Note: the PDK is modified. The flow below ran on ASAP7 with modified .lib files, in which the cells' delays, pin capacitances and power were randomly rescaled. The results are therefore not those of the original ASAP7. The other PDK files (.lef, .gds, wire RC) are unchanged.

## config.mk

```make
export PLATFORM = asap7
export DESIGN_NAME = instr_fetch
export DESIGN_NICKNAME = d
export VERILOG_FILES = /design/src/rtl/instr_fetch.sv
export SDC_FILE = /design/constraint.sdc
export NUM_CORES = 1
export LEC_CHECK = 0
export ABC_AREA = 1
export ABC_CLOCK_PERIOD_IN_PS = 178
export BC_NLDM_LIB_FILES = /design/modified/asap7sc7p5t_AO_RVT_FF_nldm_211120.lib /design/modified/asap7sc7p5t_INVBUF_RVT_FF_nldm_220122.lib /design/modified/asap7sc7p5t_OA_RVT_FF_nldm_211120.lib /design/modified/asap7sc7p5t_SIMPLE_RVT_FF_nldm_211120.lib /design/modified/asap7sc7p5t_SEQ_RVT_FF_nldm_220123.lib
export BUFFER_PORTS_ARGS = -buffer_cell BUFx4_ASAP7_75t_R
export CAP_MARGIN = 0
export CELL_PAD_IN_SITES_DETAIL_PLACEMENT = 0
export CELL_PAD_IN_SITES_GLOBAL_PLACEMENT = 1
export CORE_ASPECT_RATIO = 1.1
export CORE_MARGIN = 1.2
export CORE_UTILIZATION = 35
export CORNER = BC
export DETAILED_ROUTE_END_ITERATION = 6
export PLACE_DENSITY_LB_ADDON = 0.1
export SLEW_MARGIN = 30
export SYNTH_ARGS = -nofsm -noshare
export SYNTH_HDL_FRONTEND = slang
export SYNTH_SLANG_ARGS = --single-unit
```

## constraint.sdc

```tcl
# times in ps, capacitances in fF
create_clock -name clk -period 178 [get_ports clk]
set_clock_uncertainty 5 [all_clocks]
set_input_delay 35.6 -clock clk [delete_from_list [all_inputs] [get_ports clk]]
set_output_delay 35.6 -clock clk [all_outputs]
set_load 2 [all_outputs]
```

## src/rtl/instr_fetch.sv

```systemverilog
`default_nettype none
// ============================================================================
// Module   : instr_fetch
// Purpose  : Program counter and instruction fetch sequencer for the 4-bit CPU.
//            Optional macro IF_HALT_EN: opcode 4'hF stops fetching until reset.
// Revision : 1.0
// ============================================================================
module instr_fetch #(
  parameter int PC_W    = 4,
  parameter int INSTR_W = 8
) (
  input  logic               clk,
  input  logic               rst_n,
  output logic               mem_req,
  output logic [PC_W-1:0]    mem_addr,
  input  logic [INSTR_W-1:0] mem_rdata,
  input  logic               mem_ack,
  output logic [3:0]         opcode,
  output logic [3:0]         imm,
  output logic [PC_W-1:0]    instr_pc,
  output logic               instr_valid,
  input  logic               instr_ready,
  input  logic               jmp_sel,
  input  logic [PC_W-1:0]    jmp_target,
  output logic               halted
);

  typedef enum logic [1:0] {
    RESET_WAIT = 2'd0,
    REQ        = 2'd1,
    PRESENT    = 2'd2
`ifdef IF_HALT_EN
    , HALT     = 2'd3
`endif
  } state_t;

`ifdef IF_HALT_EN
  localparam logic [3:0] c_OP_HALT = 4'b1111;
  logic r_halted;
`endif

  state_t          r_state;
  logic [PC_W-1:0] r_pc;
  logic            r_req;
  logic            r_valid;
  logic [3:0]      r_opcode;
  logic [3:0]      r_imm;
  logic [PC_W-1:0] r_instr_pc;
  logic [PC_W-1:0] w_next_pc;

  assign w_next_pc = jmp_sel ? jmp_target : r_pc + PC_W'(1);

  always_ff @(posedge clk or negedge rst_n) begin
    if (!rst_n) begin
      r_state    <= RESET_WAIT;
      r_pc       <= '0;
      r_req      <= 1'b0;
      r_valid    <= 1'b0;
      r_opcode   <= 4'h0;
      r_imm      <= 4'h0;
      r_instr_pc <= '0;
`ifdef IF_HALT_EN
      r_halted   <= 1'b0;
`endif
    end else begin
      case (r_state)
        // Any ack seen here is a leftover from before reset and is dropped.
        RESET_WAIT: begin
          r_req   <= 1'b1;
          r_state <= REQ;
        end
        REQ: begin
          if (mem_ack) begin
            r_opcode   <= mem_rdata[INSTR_W-1 -: 4];
            r_imm      <= mem_rdata[3:0];
            r_instr_pc <= r_pc;
            r_valid    <= 1'b1;
            r_req      <= 1'b0;
            r_state    <= PRESENT;
          end
        end
        PRESENT: begin
          if (instr_ready) begin
            r_pc    <= w_next_pc;
            r_valid <= 1'b0;
`ifdef IF_HALT_EN
            if (r_opcode == c_OP_HALT) begin
              r_halted <= 1'b1;
              r_state  <= HALT;
            end else
`endif
            begin
              r_req   <= 1'b1;
              r_state <= REQ;
            end
          end
        end
`ifdef IF_HALT_EN
        HALT: r_state <= HALT;
`endif
        default: r_state <= RESET_WAIT;
      endcase
    end
  end

  // pc only moves on the accept edge, so the address is stable while requesting.
  assign mem_req     = r_req;
  assign mem_addr    = r_pc;
  assign opcode      = r_opcode;
  assign imm         = r_imm;
  assign instr_pc    = r_instr_pc;
  assign instr_valid = r_valid;
`ifdef IF_HALT_EN
  assign halted      = r_halted;
`else
  assign halted      = 1'b0;
`endif

endmodule
`default_nettype wire

```

## asap7_excerpts/config.mk

```make
# Excerpt of asap7/config.mk
# The design's config.mk overrides what is set with ?=.
export DONT_USE_CELLS          = *x1p*_ASAP7* *xp*_ASAP7*
export DONT_USE_CELLS          += SDF* ICG*
export MIN_ROUTING_LAYER       ?= M2
export MIN_CLK_ROUTING_LAYER   ?= M4
export MAX_ROUTING_LAYER       ?= M7
```

## asap7_excerpts/tech.lef

```lef
# Excerpt of asap7/lef/asap7_tech_1x_201209.lef
LAYER M1
  TYPE ROUTING ;
  DIRECTION VERTICAL ;
  PITCH 0.036 ;
  WIDTH 0.018 ;
END M1
LAYER M2
  TYPE ROUTING ;
  DIRECTION HORIZONTAL ;
  WIDTH 0.018 ;
  PITCH 0.045 0.036 ;
END M2
LAYER M3
  TYPE ROUTING ;
  DIRECTION VERTICAL ;
  PITCH 0.036 ;
  WIDTH 0.018 ;
END M3
LAYER M4
  TYPE ROUTING ;
  DIRECTION HORIZONTAL ;
  PITCH 0.048 ;
  WIDTH 0.024 ;
END M4
LAYER M5
  TYPE ROUTING ;
  DIRECTION VERTICAL ;
  PITCH 0.048 ;
  WIDTH 0.024 ;
END M5
LAYER M6
  TYPE ROUTING ;
  DIRECTION HORIZONTAL ;
  PITCH 0.064 ;
  WIDTH 0.032 ;
END M6
LAYER M7
  TYPE ROUTING ;
  DIRECTION VERTICAL ;
  PITCH 0.064 ;
  WIDTH 0.032 ;
  TYPE ROUTING ;
  DIRECTION VERTICAL ;
END M7
# Excerpt of asap7/lef/asap7sc7p5t_28_R_1x_220121a.lef
SITE asap7sc7p5t
  CLASS CORE ;
  SIZE 0.054 BY 0.270 ;
END asap7sc7p5t
```

## asap7_excerpts/setRC.tcl

```tcl
# Excerpt of asap7/setRC.tcl
# Resistance in kohm and capacitance in fF, per um of wire. Final timing uses extracted values instead.
set_layer_rc -layer M2 -resistance 4.62311E-02 -capacitance 1.84542E-01
set_layer_rc -layer M3 -resistance 3.63251E-02 -capacitance 1.53955E-01
set_layer_rc -layer M4 -resistance 2.03083E-02 -capacitance 1.89434E-01
set_layer_rc -layer M5 -resistance 1.93005E-02 -capacitance 1.71593E-01
set_layer_rc -layer M6 -resistance 1.18619E-02 -capacitance 1.76146E-01
set_layer_rc -layer M7 -resistance 1.25311E-02 -capacitance 1.47030E-01
set_wire_rc -signal -resistance 3.23151E-02 -capacitance 1.73323E-01
set_wire_rc -clock -resistance 5.13971E-02 -capacitance 1.44549E-01
```

## asap7_excerpts/modified/cells.lib

```liberty
/* Modified .lib (not the original ASAP7 values) */
/* An excerpt, not the whole library; the values are the modified ones that the flow read. Cells:
   for some kinds of gate, the type with the most instances after synthesis (run 1). Some cells of
   the worst setup path after synthesis (run 1) are included. Delay tables are given for some arcs
   of that path, cut to the rows and columns near its slews and loads. Of an arc's conditions, only
   those that set its delay on the path are kept. Further tables are examples, with their first few
   index points only. Units and nominal conditions, the same in each file, are given once.
   Everything else is left out. */
/* /design/modified/asap7sc7p5t_AO_RVT_FF_nldm_211120.lib (modified) */
library (asap7sc7p5t_AO_RVT_FF_nldm_211120) {
  delay_model : table_lookup;
  capacitive_load_unit (1,ff);
  leakage_power_unit : "1pW";
  time_unit : "1ps";
  voltage_unit : "1V";
  nom_voltage : 0.77;
  lu_table_template (delay_template_7x7_x1) {
    variable_1 : input_net_transition;
    variable_2 : total_output_net_capacitance;
  }
  power_lut_template (power_template_7x7_x1) {
    variable_1 : input_transition_time;
    variable_2 : total_output_net_capacitance;
  }
  cell (AO21x1_ASAP7_75t_R) {
    area : 0.08748;
    leakage_power () {
      value : 82.0151;
    }
    pin (Y) {
      direction : output;
      function : "(A1 * A2) + (B)";
      max_capacitance : 46.08;
      internal_power () {
        related_pin : "B";
        when : "(!A1 * !A2)";
        rise_power (power_template_7x7_x1) {
          index_1 ("5, 10, 20");
          index_2 ("0.72, 1.44");
          values ( \
            "0.193073, 0.202156", \
            "0.183802, 0.191276", \
            "0.178374, 0.185149" \
          );
        }
      }
    }
    pin (A1) {
      direction : input;
      capacitance : 0.564207;
      rise_capacitance : 0.564207;
      fall_capacitance : 0.556553;
    }
    pin (A2) {
      direction : input;
      capacitance : 0.577097;
      rise_capacitance : 0.577097;
      fall_capacitance : 0.576941;
    }
    pin (B) {
      direction : input;
      capacitance : 0.577361;
      rise_capacitance : 0.570404;
      fall_capacitance : 0.577361;
    }
  }
  cell (AO21x2_ASAP7_75t_R) {
    area : 0.10206;
    pin (Y) {
      direction : output;
      function : "(A1 * A2) + (B)";
      max_capacitance : 92.16;
      timing () {
        related_pin : "B";
        timing_sense : positive_unate;
        timing_type : combinational;
        when : "(!A1 * A2)";
        cell_fall (delay_template_7x7_x1) {
          index_1 ("5, 10, 20");
          index_2 ("1.44, 2.88");
          values ( \
            "17.9967, 20.4554", \
            "19.1124, 21.5796", \
            "21.3394, 23.7895" \
          );
        }
      }
    }
    pin (A1) {
      direction : input;
      capacitance : 0.563868;
      rise_capacitance : 0.563868;
      fall_capacitance : 0.557745;
    }
    pin (A2) {
      direction : input;
      capacitance : 0.578358;
      rise_capacitance : 0.578289;
      fall_capacitance : 0.578358;
    }
    pin (B) {
      direction : input;
      capacitance : 0.578588;
      rise_capacitance : 0.572041;
      fall_capacitance : 0.578588;
    }
  }
}
/* /design/modified/asap7sc7p5t_INVBUF_RVT_FF_nldm_220122.lib (modified) */
library (asap7sc7p5t_INVBUF_RVT_FF_nldm_211120) {
  lu_table_template (delay_template_7x7_x1) {
    variable_1 : input_net_transition;
    variable_2 : total_output_net_capacitance;
  }
  cell (BUFx12f_ASAP7_75t_R) {
    area : 0.26244;
    pin (Y) {
      direction : output;
      function : "A";
      max_capacitance : 368.64;
      timing () {
        related_pin : "A";
        timing_sense : positive_unate;
        timing_type : combinational;
        cell_rise (delay_template_7x7_x1) {
          index_1 ("10, 20");
          index_2 ("5.76, 11.52");
          values ( \
            "13.6888, 15.5998", \
            "16.2516, 18.1847" \
          );
        }
      }
    }
    pin (A) {
      direction : input;
      capacitance : 1.79521;
      rise_capacitance : 1.79521;
      fall_capacitance : 1.79187;
    }
  }
  cell (BUFx2_ASAP7_75t_R) {
    area : 0.0729;
    leakage_power () {
      value : 86.1088;
    }
    pin (Y) {
      direction : output;
      function : "A";
      max_capacitance : 92.16;
    }
    pin (A) {
      direction : input;
      capacitance : 0.398159;
      rise_capacitance : 0.398159;
      fall_capacitance : 0.397927;
    }
  }
  cell (BUFx6f_ASAP7_75t_R) {
    area : 0.1458;
    pin (Y) {
      direction : output;
      function : "A";
      max_capacitance : 184.32;
      timing () {
        related_pin : "A";
        timing_sense : positive_unate;
        timing_type : combinational;
        cell_rise (delay_template_7x7_x1) {
          index_1 ("5, 10, 20, 40");
          index_2 ("5.76, 11.52, 23.04");
          values ( \
            "13.2646, 16.2903, 21.8473", \
            "14.8787, 17.878, 23.4328", \
            "17.5101, 20.5224, 26.1109", \
            "21.1368, 24.2247, 29.8112" \
          );
        }
      }
    }
    pin (A) {
      direction : input;
      capacitance : 0.91988;
      rise_capacitance : 0.91988;
      fall_capacitance : 0.917438;
    }
  }
  cell (INVx1_ASAP7_75t_R) {
    area : 0.04374;
    leakage_power () {
      value : 60.6661;
    }
    pin (Y) {
      direction : output;
      function : "!A";
      max_capacitance : 46.08;
    }
    pin (A) {
      direction : input;
      capacitance : 0.499113;
      rise_capacitance : 0.499085;
      fall_capacitance : 0.499113;
    }
  }
  cell (INVx3_ASAP7_75t_R) {
    area : 0.0729;
    pin (Y) {
      direction : output;
      function : "!A";
      max_capacitance : 92.16;
      timing () {
        related_pin : "A";
        timing_sense : negative_unate;
        timing_type : combinational;
        cell_rise (delay_template_7x7_x1) {
          index_1 ("10, 20, 40");
          index_2 ("1.44, 2.88, 5.76");
          values ( \
            "7.0705, 9.2722, 12.7403", \
            "9.24513, 12.1225, 16.6719", \
            "12.2524, 16.2061, 22.3279" \
          );
        }
      }
    }
    pin (A) {
      direction : input;
      capacitance : 1.4304;
      rise_capacitance : 1.42983;
      fall_capacitance : 1.4304;
    }
  }
}
/* /design/modified/asap7sc7p5t_OA_RVT_FF_nldm_211120.lib (modified) */
library (asap7sc7p5t_OA_RVT_FF_nldm_211120) {
  lu_table_template (delay_template_7x7_x1) {
    variable_1 : input_net_transition;
    variable_2 : total_output_net_capacitance;
  }
  cell (OAI21x1_ASAP7_75t_R) {
    area : 0.11664;
    leakage_power () {
      value : 124.541;
    }
    pin (Y) {
      direction : output;
      function : "(!A1 * !A2) + (!B)";
      max_capacitance : 46.08;
      timing () {
        related_pin : "A1";
        timing_sense : negative_unate;
        timing_type : combinational;
        cell_rise (delay_template_7x7_x1) {
          index_1 ("5, 10, 20");
          index_2 ("0.72, 1.44, 2.88");
          values ( \
            "7.77658, 9.73084, 13.5119", \
            "9.31211, 11.2357, 15.0284", \
            "11.8747, 14.254, 18.3166" \
          );
        }
      }
    }
    pin (A1) {
      direction : input;
      capacitance : 1.16486;
      rise_capacitance : 1.16486;
      fall_capacitance : 1.15142;
    }
    pin (A2) {
      direction : input;
      capacitance : 1.01418;
      rise_capacitance : 1.01295;
      fall_capacitance : 1.01418;
    }
    pin (B) {
      direction : input;
      capacitance : 1.29616;
      rise_capacitance : 1.29557;
      fall_capacitance : 1.29616;
    }
  }
}
/* /design/modified/asap7sc7p5t_SIMPLE_RVT_FF_nldm_211120.lib (modified) */
library (asap7sc7p5t_SIMPLE_RVT_FF_nldm_250407) {
  lu_table_template (delay_template_7x7) {
    variable_1 : input_net_transition;
    variable_2 : total_output_net_capacitance;
  }
  power_lut_template (power_template_7x7) {
    variable_1 : input_transition_time;
    variable_2 : total_output_net_capacitance;
  }
  cell (AND2x2_ASAP7_75t_R) {
    area : 0.08748;
    cell_leakage_power : 152.62;
    leakage_power () {
      value : 152.62;
    }
    pin (Y) {
      direction : output;
      function : "(A * B)";
      max_capacitance : 92.16;
    }
    pin (A) {
      direction : input;
      capacitance : 0.554216;
      rise_capacitance : 0.554216;
      fall_capacitance : 0.543151;
    }
    pin (B) {
      direction : input;
      capacitance : 0.565471;
      rise_capacitance : 0.564616;
      fall_capacitance : 0.565471;
    }
  }
  cell (AND3x1_ASAP7_75t_R) {
    area : 0.08748;
    pin (Y) {
      direction : output;
      function : "(A * B * C)";
      max_capacitance : 46.08;
      timing () {
        related_pin : "A";
        timing_sense : positive_unate;
        timing_type : combinational;
        cell_rise (delay_template_7x7) {
          index_1 ("10, 20, 40");
          index_2 ("0.72, 1.44");
          values ( \
            "17.1396, 19.7052", \
            "19.6481, 22.2272", \
            "23.0272, 25.6321" \
          );
        }
      }
    }
    pin (A) {
      direction : input;
      capacitance : 0.640256;
      rise_capacitance : 0.639374;
      fall_capacitance : 0.640256;
    }
    pin (B) {
      direction : input;
      capacitance : 0.600198;
      rise_capacitance : 0.600198;
      fall_capacitance : 0.58925;
    }
    pin (C) {
      direction : input;
      capacitance : 0.632509;
      rise_capacitance : 0.632509;
      fall_capacitance : 0.620808;
    }
  }
  cell (NAND2x2_ASAP7_75t_R) {
    area : 0.1458;
    cell_leakage_power : 140.205;
    leakage_power () {
      value : 140.205;
    }
    pin (Y) {
      direction : output;
      function : "(!A) + (!B)";
      max_capacitance : 92.16;
      timing () {
        related_pin : "A";
        timing_sense : negative_unate;
        timing_type : combinational;
        cell_rise (delay_template_7x7) {
          index_1 ("5, 10");
          index_2 ("1.44, 2.88, 5.76");
          values ( \
            "7.85627, 9.91427, 13.909", \
            "9.53559, 11.6061, 15.6263" \
          );
        }
      }
    }
    pin (A) {
      direction : input;
      capacitance : 2.09909;
      rise_capacitance : 2.09909;
      fall_capacitance : 2.03619;
    }
    pin (B) {
      direction : input;
      capacitance : 2.22176;
      rise_capacitance : 2.21795;
      fall_capacitance : 2.22176;
    }
  }
  cell (NOR2x1_ASAP7_75t_R) {
    area : 0.08748;
    cell_leakage_power : 64.6808;
    leakage_power () {
      value : 64.6808;
    }
    pin (Y) {
      direction : output;
      function : "(!A * !B)";
      max_capacitance : 46.08;
      timing () {
        related_pin : "B";
        timing_sense : negative_unate;
        timing_type : combinational;
        cell_fall (delay_template_7x7) {
          index_1 ("5, 10");
          index_2 ("0.72, 1.44, 2.88");
          values ( \
            "6.11047, 8.04326, 11.7247", \
            "7.51936, 9.61666, 13.334" \
          );
        }
      }
      internal_power () {
        related_pin : "B";
        rise_power (power_template_7x7) {
          index_1 ("5, 10");
          index_2 ("0.72, 1.44");
          values ( \
            "0.891649, 0.912255", \
            "0.868739, 0.885827" \
          );
        }
      }
    }
    pin (A) {
      direction : input;
      capacitance : 1.03497;
      rise_capacitance : 1.00011;
      fall_capacitance : 1.03497;
    }
    pin (B) {
      direction : input;
      capacitance : 1.04898;
      rise_capacitance : 1.04898;
      fall_capacitance : 1.04712;
    }
  }
  cell (OR4x1_ASAP7_75t_R) {
    area : 0.10206;
    cell_leakage_power : 76.4849;
    leakage_power () {
      value : 76.4849;
    }
    pin (Y) {
      direction : output;
      function : "(A) + (B) + (C) + (D)";
      max_capacitance : 46.08;
      timing () {
        related_pin : "A";
        timing_sense : positive_unate;
        timing_type : combinational;
        cell_rise (delay_template_7x7) {
          index_1 ("5, 10");
          index_2 ("0.72, 1.44, 2.88");
          values ( \
            "8.9615, 10.8118, 14.2819", \
            "10.2419, 12.0945, 15.5747" \
          );
        }
      }
    }
    pin (A) {
      direction : input;
      capacitance : 0.571529;
      rise_capacitance : 0.571529;
      fall_capacitance : 0.570181;
    }
    pin (B) {
      direction : input;
      capacitance : 0.533871;
      rise_capacitance : 0.523865;
      fall_capacitance : 0.533871;
    }
    pin (C) {
      direction : input;
      capacitance : 0.532731;
      rise_capacitance : 0.521709;
      fall_capacitance : 0.532731;
    }
    pin (D) {
      direction : input;
      capacitance : 0.548485;
      rise_capacitance : 0.536503;
      fall_capacitance : 0.548485;
    }
  }
  cell (TIEHIx1_ASAP7_75t_R) {
    area : 0.04374;
    cell_leakage_power : 0.985924;
    leakage_power () {
      value : 0.985924;
    }
    pin (H) {
      direction : output;
      function : "1";
    }
  }
  cell (XOR2x2_ASAP7_75t_R) {
    area : 0.16038;
    cell_leakage_power : 152.988;
    leakage_power () {
      value : 152.988;
    }
    pin (Y) {
      direction : output;
      function : "(A * !B) + (!A * B)";
      max_capacitance : 92.16;
      timing () {
        related_pin : "A";
        timing_sense : non_unate;
        timing_type : combinational;
        cell_rise (delay_template_7x7) {
          index_1 ("5, 10");
          index_2 ("1.44, 2.88, 5.76");
          values ( \
            "19.0114, 21.1391, 24.7611", \
            "20.2191, 22.3502, 25.9714" \
          );
        }
      }
    }
    pin (A) {
      direction : input;
      capacitance : 0.876327;
      rise_capacitance : 0.808473;
      fall_capacitance : 0.876327;
    }
    pin (B) {
      direction : input;
      capacitance : 0.951931;
      rise_capacitance : 0.951931;
      fall_capacitance : 0.946176;
    }
  }
}
/* /design/modified/asap7sc7p5t_SEQ_RVT_FF_nldm_220123.lib (modified) */
library (asap7sc7p5t_SEQ_RVT_FF_nldm_220123) {
  lu_table_template (delay_template_7x7) {
    variable_1 : input_net_transition;
    variable_2 : total_output_net_capacitance;
  }
  power_lut_template (passive_power_template_7x1) {
    variable_1 : input_transition_time;
  }
  cell (DFFASRHQNx1_ASAP7_75t_R) {
    area : 0.37908;
    leakage_power () {
      value : 184.951;
    }
    pin (QN) {
      direction : output;
      function : "IQN";
      max_capacitance : 46.08;
      timing () {
        related_pin : "CLK";
        timing_sense : non_unate;
        timing_type : rising_edge;
        cell_fall (delay_template_7x7) {
          index_1 ("5, 10, 20");
          index_2 ("2.88, 5.76, 11.52");
          values ( \
            "33.6648, 40.6007, 51.7865", \
            "34.772, 41.7059, 52.8913", \
            "36.7914, 43.7256, 54.909" \
          );
        }
      }
    }
    pin (CLK) {
      direction : input;
      capacitance : 0.392459;
      rise_capacitance : 0.392459;
      fall_capacitance : 0.392307;
      internal_power () {
        when : "(!D * !RESETN * !SETN * !QN)";
        rise_power (passive_power_template_7x1) {
          index_1 ("5, 10");
          values ( \
            "0.43485, 0.428558" \
          );
        }
      }
    }
    pin (D) {
      direction : input;
      capacitance : 0.486275;
      rise_capacitance : 0.486275;
      fall_capacitance : 0.483999;
    }
    pin (RESETN) {
      direction : input;
      capacitance : 0.626269;
      rise_capacitance : 0.626269;
      fall_capacitance : 0.624236;
    }
    pin (SETN) {
      direction : input;
      capacitance : 0.908279;
      rise_capacitance : 0.906446;
      fall_capacitance : 0.908279;
    }
    ff (IQN,IQNN) {
      clear : "!SETN";
      clocked_on : "CLK";
      next_state : "!D";
      preset : "!RESETN";
    }
  }
}
```

(results with the modified .lib)
; Word level (Yosys, flattened, before mapping)
; Cells that the tools add are included.
[classes]
n_addsub = 1
n_eq_ne = 4
n_mux = 10
reduce_logical = 8
[op_table]
columns = operator, n
row1 = $pmux W2 S3, 1
row2 = $reduce_and A2 Y1, 3
row3 = $reduce_and A3 Y1, 2
row4 = $add A4 B1 Y4 const B, 1
row5 = $mux W1, 4
row6 = $mux W2, 2
row7 = $mux W4, 1
row8 = $ne A2 B2 Y1 const B, 2
row9 = $pmux W1 S3, 1
row10 = $reduce_bool A3 Y1, 1
row11 = $eq A2 B1 Y1 const B, 1
row12 = $eq A2 B2 Y1 const B, 1
row13 = $logic_not A2 Y1, 1
row14 = $pmux W1 S2, 1
row15 = $reduce_bool A2 Y1, 1
[word_totals]
register_bits = 20
inputBits = 17
word_cells = 30

; Longest topological paths before layout
; Gate-level depths: netlist (run 1).
[logic_depth]
depth_word = 3
depth_mapped = 6

; Worst setup path before layout (run 1)
; OpenSTA, ideal clock, no wires.
[synth_timing]
path_kind = reg-to-reg
from = register r_state[0]
to = register r_imm[1], in the netlist imm[1]
setup_time_ps = 3.7
t_arrival_ps = 117.9
required_time_ps = 169.3
setup_slack_ps = 51.4
path_stages_with_launch = 7
n_path_buf = 2
period_less_slack_ps = 126.6
cell_sequence = DFFASRHQNx1 > INVx3 > AND3x1 > BUFx6f > BUFx12f > NOR2x1 > AO21x2
[synth_via]
elab_chain_cells = 2
[synth_rtl]
columns = element, line
row1 = from (decl), 42  ; state_t r_state;
row2 = from (signal assigned), 55  ; r_state <= RESET_WAIT;
row3 = from (signal assigned), 70  ; r_state <= REQ;
row4 = from (signal assigned), 79  ; r_state <= PRESENT;
row5 = $eq A2 B1 Y1, 66  ; case (r_state)
row6 = $reduce_and A2 Y1 (no line), --
row7 = to (signal assigned), 75  ; r_imm <= mem_rdata[3:0];
row8 = to (decl), 47  ; logic [3:0] r_imm;
; Every way passes these cells.
; A chain may end at the register's enable or synchronous reset.

; Worst setup path after layout (run 1)
[layout_timing]
from = register r_pc[0], in the netlist mem_addr[0]
to = output mem_addr[0]
[layout_rtl]
columns = element, line
row1 = from (decl), 43  ; logic [PC_W-1:0] r_pc;
row2 = from (signal assigned), 84  ; r_pc <= w_next_pc;
row3 = to (decl), 15  ; output logic [PC_W-1:0] mem_addr,
; No word-level cell between the ends.

; Cells and area after synthesis (run 1), for the excerpt's cell types
[synth_cell_usage]
columns = cell, n, total_area_um2
row1 = INVx1, 21, 0.919
row2 = DFFASRHQNx1, 20, 7.582
row3 = AO21x1, 19, 1.662
row4 = NOR2x1, 17, 1.487
row5 = BUFx2, 7, 0.510
row6 = OAI21x1, 6, 0.700
row7 = XOR2x2, 2, 0.321
row8 = AND2x2, 2, 0.175
row9 = AND3x1, 2, 0.175
row10 = BUFx12f, 1, 0.262
row11 = BUFx6f, 1, 0.146
row12 = NAND2x2, 1, 0.146
row13 = AO21x2, 1, 0.102
row14 = OR4x1, 1, 0.102
row15 = INVx3, 1, 0.073
row16 = TIEHIx1, 1, 0.044
row17 = other types (5), 6, 0.510
row18 = total, 109, 14.915

; Cell delays on the worst setup path before layout (run 1)
; OpenSTA, ideal clock, no wires.
[synth_path_start]
path_kind = reg-to-reg
launch_clk_at_ps = 0.0
[synth_arcs]
columns = cell, arc, edges, in_slew_ps, fanout, load_cap_fF, arc_delay_ps
row1 = DFFASRHQNx1, CLK to QN, rise to fall, 0.0, 4, 3.65, 34.4
row2 = INVx3, A to Y, fall to rise, 21.9, 2, 1.69, 10.1
row3 = AND3x1, A to Y, rise to rise, 11.7, 1, 0.92, 18.3
row4 = BUFx6f, A to Y, rise to rise, 10.4, 8, 9.14, 16.7
row5 = BUFx12f, A to Y, rise to rise, 12.9, 10, 6.24, 14.6
row6 = NOR2x1, B to Y, rise to fall, 7.7, 1, 0.58, 6.5
row7 = AO21x2, B to Y, fall to fall, 9.6, 1, 0.48, 17.4
[synth_path_end]
t_arrival_ps = 117.9
required_time_ps = 169.3
setup_slack_ps = 51.4

(results with the modified .lib)
==> results.yml, run 1 <==
placed_design:
  port_buffers: 34
  place_ws_ps: 43.51
  hpwl_um: 215.4
  gp_congestion: 0.4817
clocking:
  clkTransAtPathRegs_ps: 22
  postCtsSetupBuffers: 0
  insertion_delay_ps: 32
  cts_buffers: 3
  cts_htree_levels: 1
  clockBufferDepth: 2
  cts_tree: "built"
  ctsResizeCount: 0
  cts.sinks: 20
  cts-root-buf: "BUFx2"
  hold_buffers: 0
detailed_routing:
  routedWlPerCell_um: 1.252
  m2Wirelength_um: 100
  routed.top_layer: "M5"
  viasPerCell: 4.786
  drt_first_pass_iters: 2
  drc: 0
  wl_m3_um: 122
  vias: 986
  drt_iter0_markers: 24
  m4_length_um: 21
  drt_wl_total_um: 258
  antenna_left: 0
worst_setup_path:
  endpoint_kind: "output pin"
  r2r_start: "r_state[0]"
  startpoint: "mem_addr[0]"
  cp_data_required_time_ps: 137
  path_class: "register to output pin"
  crit_fanout: 7
  startpoint_type: "register"
  cp_data_arrival_time_ps: 108
timing:
  fin_crit_sh: 0.8352
  worstMarginPinSlew_ps: 50.60
  setup_viol: 0
  setup-tns-final_ps: 0
  finalHoldViolCount: 0
  slew_viol_final: 0
  maxSlewHeadroom: 0.8419
  fin_ws_ps: 29.33
  rsz0062_at_grt: "no"
  max_freq_ghz: 6.726
  layout_min_cycle_time_ps: 148.7
global_route:
  grt_pass1_vias: 930
  grt_pass1_wl_um: 441
  overflow: 0
  grt_max_degree: 21
  grt_usage: 0.04327
synth:
  synth_seq_cells: 20
  synthCells: 109
  yosys-top-cells-area: "DFFASRHQNx1 (51%), AO21x1 (11%), NOR2x1 (10%)"
  syn_avg_cell_area_um2: 0.1368
  yosysTopAreaCell: "DFFASRHQNx1"
  synth_seq_area_share: 0.5083
  synthesis.area_um2: 14.92
  synth.distinct_cells: 21
  yosys_warnings: 1
  yosysTopAreaCellShare: 0.5083
power:
  p_seq_frac: 0.367
  p_sw_mw: 0.3121
  sw_frac_of_total: 0.2549
  p_per_area_nw_per_um2: 60840
  clockPowerShare: 0.091
  p_int_mw: 0.9121
  peakVddDrop_v: 0.006221
  pwr-share-comb: 0.542
  total_leakage_power_nw: 9.861
floorplan:
  rows: 24
  die_y_um: 9.246
  die_w_um: 8.624
  ios: 36
  coreArea_um2: 39.89
  die_area_um2: 79.74
  start_util: 0.3739
finish:
  nets: 176
  diodes: 0
  drive_above_1_share: 0.3165
  syn_to_final_growth_pct: 34.90
  final.fill_count: 226
  final_common_cell: "BUFx4"
  mostFrequentLayoutCells: "BUFx4 (34), INVx1 (21), DFFASRHQNx1 (20), TIEHIx1 (20), AO21x1 (19)"
job:
  drv_cap: 0
run_status:
  status: "finished, final reports clean"
min_path:
  hp-class: "input port to async pin"
[final timing paths]
path	to	slack (ps)	depth (start not counted)
max	mem_addr[0]	29	2
min	imm[0]	6	1
max reg2reg	imm[2]	44	5
min reg2reg	instr_valid	24	1
max in group asynchronous	mem_addr[0]	151	1
min in group clk	opcode[1]	18	2
[stage by stage]
| stage | total power [mW] | hold WS, ps | util | instances | area [µm²] |
|---|---|---|---|---|---|
| finish | 1.224 | 5.715 | 0.5044 | 206 | 20.12 |
| global route | 1.265 | 4.462 | 0.5044 | 206 | 20.12 |
| CTS | 1.234 | 5.261 | 0.5044 | 206 | 20.12 |
| detailed placement | 1.126 | 24.26 | 0.4960 | 202 | 19.79 |
| global placement | 1.118 | 23.59 | 0.4960 | 202 | 19.79 |
| floorplan | 0.9091 | 18.43 | - | 128 | 15.75 |
[cells by family after synthesis]
kind of cell | synth area share
AND/OR/NAND/NOR | 0.1457
buffers and inverters | 0.1320
XOR/XNOR | 0.02151
other | 0.005865
flip-flops | 0.5083
AO/OA/AOI/OAI | 0.1867
[sequential cells by signal (all words and copies together), names as in the netlist]
register and cells:
mem_req 1, mem_addr 4, instr_pc 4, opcode 4
imm 4, instr_valid 1, r_state 2
[critical path, stage by stage (launching register included)]
cell and delay [ps]:
DFFASRHQNx1 44, INVx1 12, BUFx4 20
[final cells by class]
type,count,area (µm²),area share
multi-input combinational,55,5.278,0.2623
timing repair buffer,35,3.558,0.1768
clock buffer,4,0.3353,0.01667
tap,48,1.400,0.06957
inverter,23,1.050,0.05217
tie,21,0.9185,0.04565
sequential,20,7.582,0.3768
[per-layer routing]
metal	global-route usage	vias to the layer above
M7	0	-
M6	0	0
M5	0.01998	0
M4	0.01911	24
M3	0.08033	51
M2	0.09290	509
M1	-	402
[power groups by stage]
stage          logic (mW)  clock network, mW  registers (mW)
6_report            0.663              0.111           0.450
5_1_grt             0.689              0.118           0.458
4_1_cts             0.669              0.114           0.450
3_5_place_dp        0.669                  0           0.457
3_3_place_gp        0.662                  0           0.456
2_1_floorplan       0.490                  0           0.419
[cells in the mapped netlist (all sizes together)]
cell and number:
DFFASRHQN 20, INV 23, NAND2 1, AO21 20, OA21 2, TIEHI 1, XOR2 2, AND2 2
AOI21 1, NOR2 17, TIELO 1, AND3 2, OAI21 6, OR2 1, OR4 1, BUF 9
Power figures use the tool's default switching activity.
==> run 2: changes to the inputs <==
ABC_CLOCK_PERIOD_IN_PS = 150   (was 178)
clock period = 150 ps   (was 178 ps; I/O delays follow)
(results with the modified .lib)
==> run 2 against run 1 <==
Effect of this change: final cell count increased by 0.49%; sequential power increased by 19%; via count increased by 1.7%; first-iteration DRC count decreased by 79%.
==> results.yml, run 2 (synthesis results as in run 1) <==
global_route:
  grt_usage: 0.04399
  overflow: 0
  grt_pass1_wl_um: 444
  grt_pass1_vias: 947
  grt_max_degree: 21
finish:
  stdcell_count: 207
  drive_above_1_share: 0.3208
  mostFrequentLayoutCells: "BUFx4 (34), INVx1 (21), DFFASRHQNx1 (20), TIEHIx1 (20), AO21x1 (19)"
  final.fill_count: 254
  nets: 177
  final_common_cell: "BUFx4"
  diodes: 0
  syn_to_final_growth_pct: 35.39
  fin_area_um2: 20.19
detailed_routing:
  viasPerCell: 4.845
  routedWlPerCell_um: 1.271
  vias: 1003
  drc: 0
  drt_wl_total_um: 263
  antenna_left: 0
  drt_iter0_markers: 5
  drt_first_pass_iters: 2
worst_setup_path:
  path_class: "register to output pin"
  cp_data_arrival_time_ps: 108
  r2r_start: "r_state[1]"
  r2r-end: "mem_addr[3]"
  cp_data_required_time_ps: 115
  worstRegToRegCells: 4
  crit_fanout: 7
  r2r_slack_ps: 16
  endpoint_kind: "output pin"
  startpoint_type: "register"
floorplan:
  die_area_um2: 79.74
  die_y_um: 9.246
  die_w_um: 8.624
  rows: 24
  ios: 36
  start_util: 0.3739
  coreArea_um2: 39.89
timing:
  rsz0062_at_grt: "no"
  slew_viol_final: 0
  layout_min_cycle_time_ps: 142.9
  setup-tns-final_ps: 0
  fin_ws_ps: 7.064
  worstMarginPinSlew_ps: 50.42
  max_freq_ghz: 6.996
  maxSlewHeadroom: 0.8424
  finalHoldViolCount: 0
  fin_crit_sh: 0.9529
  setup_viol: 0
power:
  p_per_area_nw_per_um2: 71960
  peakVddDrop_v: 0.007802
  total_leakage_power_nw: 9.904
clocking:
  cts_tree: "built"
  ctsResizeCount: 0
  clockBufferDepth: 2
  cts.sinks: 20
  cts_buffers: 3
  insertion_delay_ps: 33
  cts_htree_levels: 1
  postCtsSetupBuffers: 0
  cts-root-buf: "BUFx2"
  clkTransAtPathRegs_ps: 23
min_path:
  hp-class: "input port to async pin"
placed_design:
  gp_congestion: 0.4817
  dp.cells: 202
  place_ws_ps: 20.30
  dpl-instance-area_um2: 19.79
  hpwl_um: 218.7
  port_buffers: 34
run_status:
  status: "finished, final reports clean"
job:
  drv_cap: 0
run 2: cell count changes in the layout (fill, tap and decap cells not counted):
cell   before  now
BUFx2       3    4
run 2: worst max path at each step:
| stage | start | depth (start not counted) | to | slack, ps |
|---|---|---|---|---|
| 2_1_floorplan | r_state[0] | 6 | imm[1] | 23 |
| 3_3_place_gp | instr_ready | 4 | mem_addr[3] | 21 |
| 3_5_place_dp | mem_ack | 5 | imm[1] | 20 |
| 4_1_cts | mem_addr[0] | 2 | mem_addr[0] | 6 |
| 5_1_grt | mem_addr[0] | 2 | mem_addr[0] | 2 |
| 6_report | mem_addr[0] | 2 | mem_addr[0] | 7 |
run 2: worst max-delay path, stage by stage, from the launching register on:
cell and delay (ps):
DFFASRHQNx1 44, INVx1 12, BUFx4 20
run 2: area by class of cell:
class                      count  area [µm²]  area share
sequential                    20       7.582      0.3755
multi-input combinational     55       5.278      0.2614
timing repair buffer          36       3.630      0.1798
tap                           48       1.400     0.06931
inverter                      23       1.050     0.05199
tie                           21      0.9185     0.04549
clock buffer                   4      0.3353     0.01661
run 2: per-stage QoR:
step | hold slack (ps) | util | power, mW
finish | 10.80 | 0.5062 | 1.453
detailed placement | 24.16 | 0.4960 | 1.336
floorplan | 12.83 | - | 1.079
global route | 8.889 | 0.5062 | 1.503
CTS | 10.84 | 0.5062 | 1.464
global placement | 23.60 | 0.4960 | 1.327
run 2: what timing repair did:
item / in CTS / in global routing
endpoints found under the hold margin: 8 / 0
hold buffers: 1 / 0
endpoints found under the setup margin: 0 / 0
run 2: metal layers:
layer / wire (µm) / global-route usage
M6: 0 / 0
M5: 14 / 0.02471
M3: 124 / 0.07567
M7: 0 / 0
M4: 15 / 0.01459
M2: 107 / 0.1021
run 2: report_power, final:
group | switching (mW) | total, mW | internal, mW
sequential | 0.0907 | 0.534 | 0.443
clock | 0.0497 | 0.132 | 0.0823
combinational | 0.230 | 0.787 | 0.557
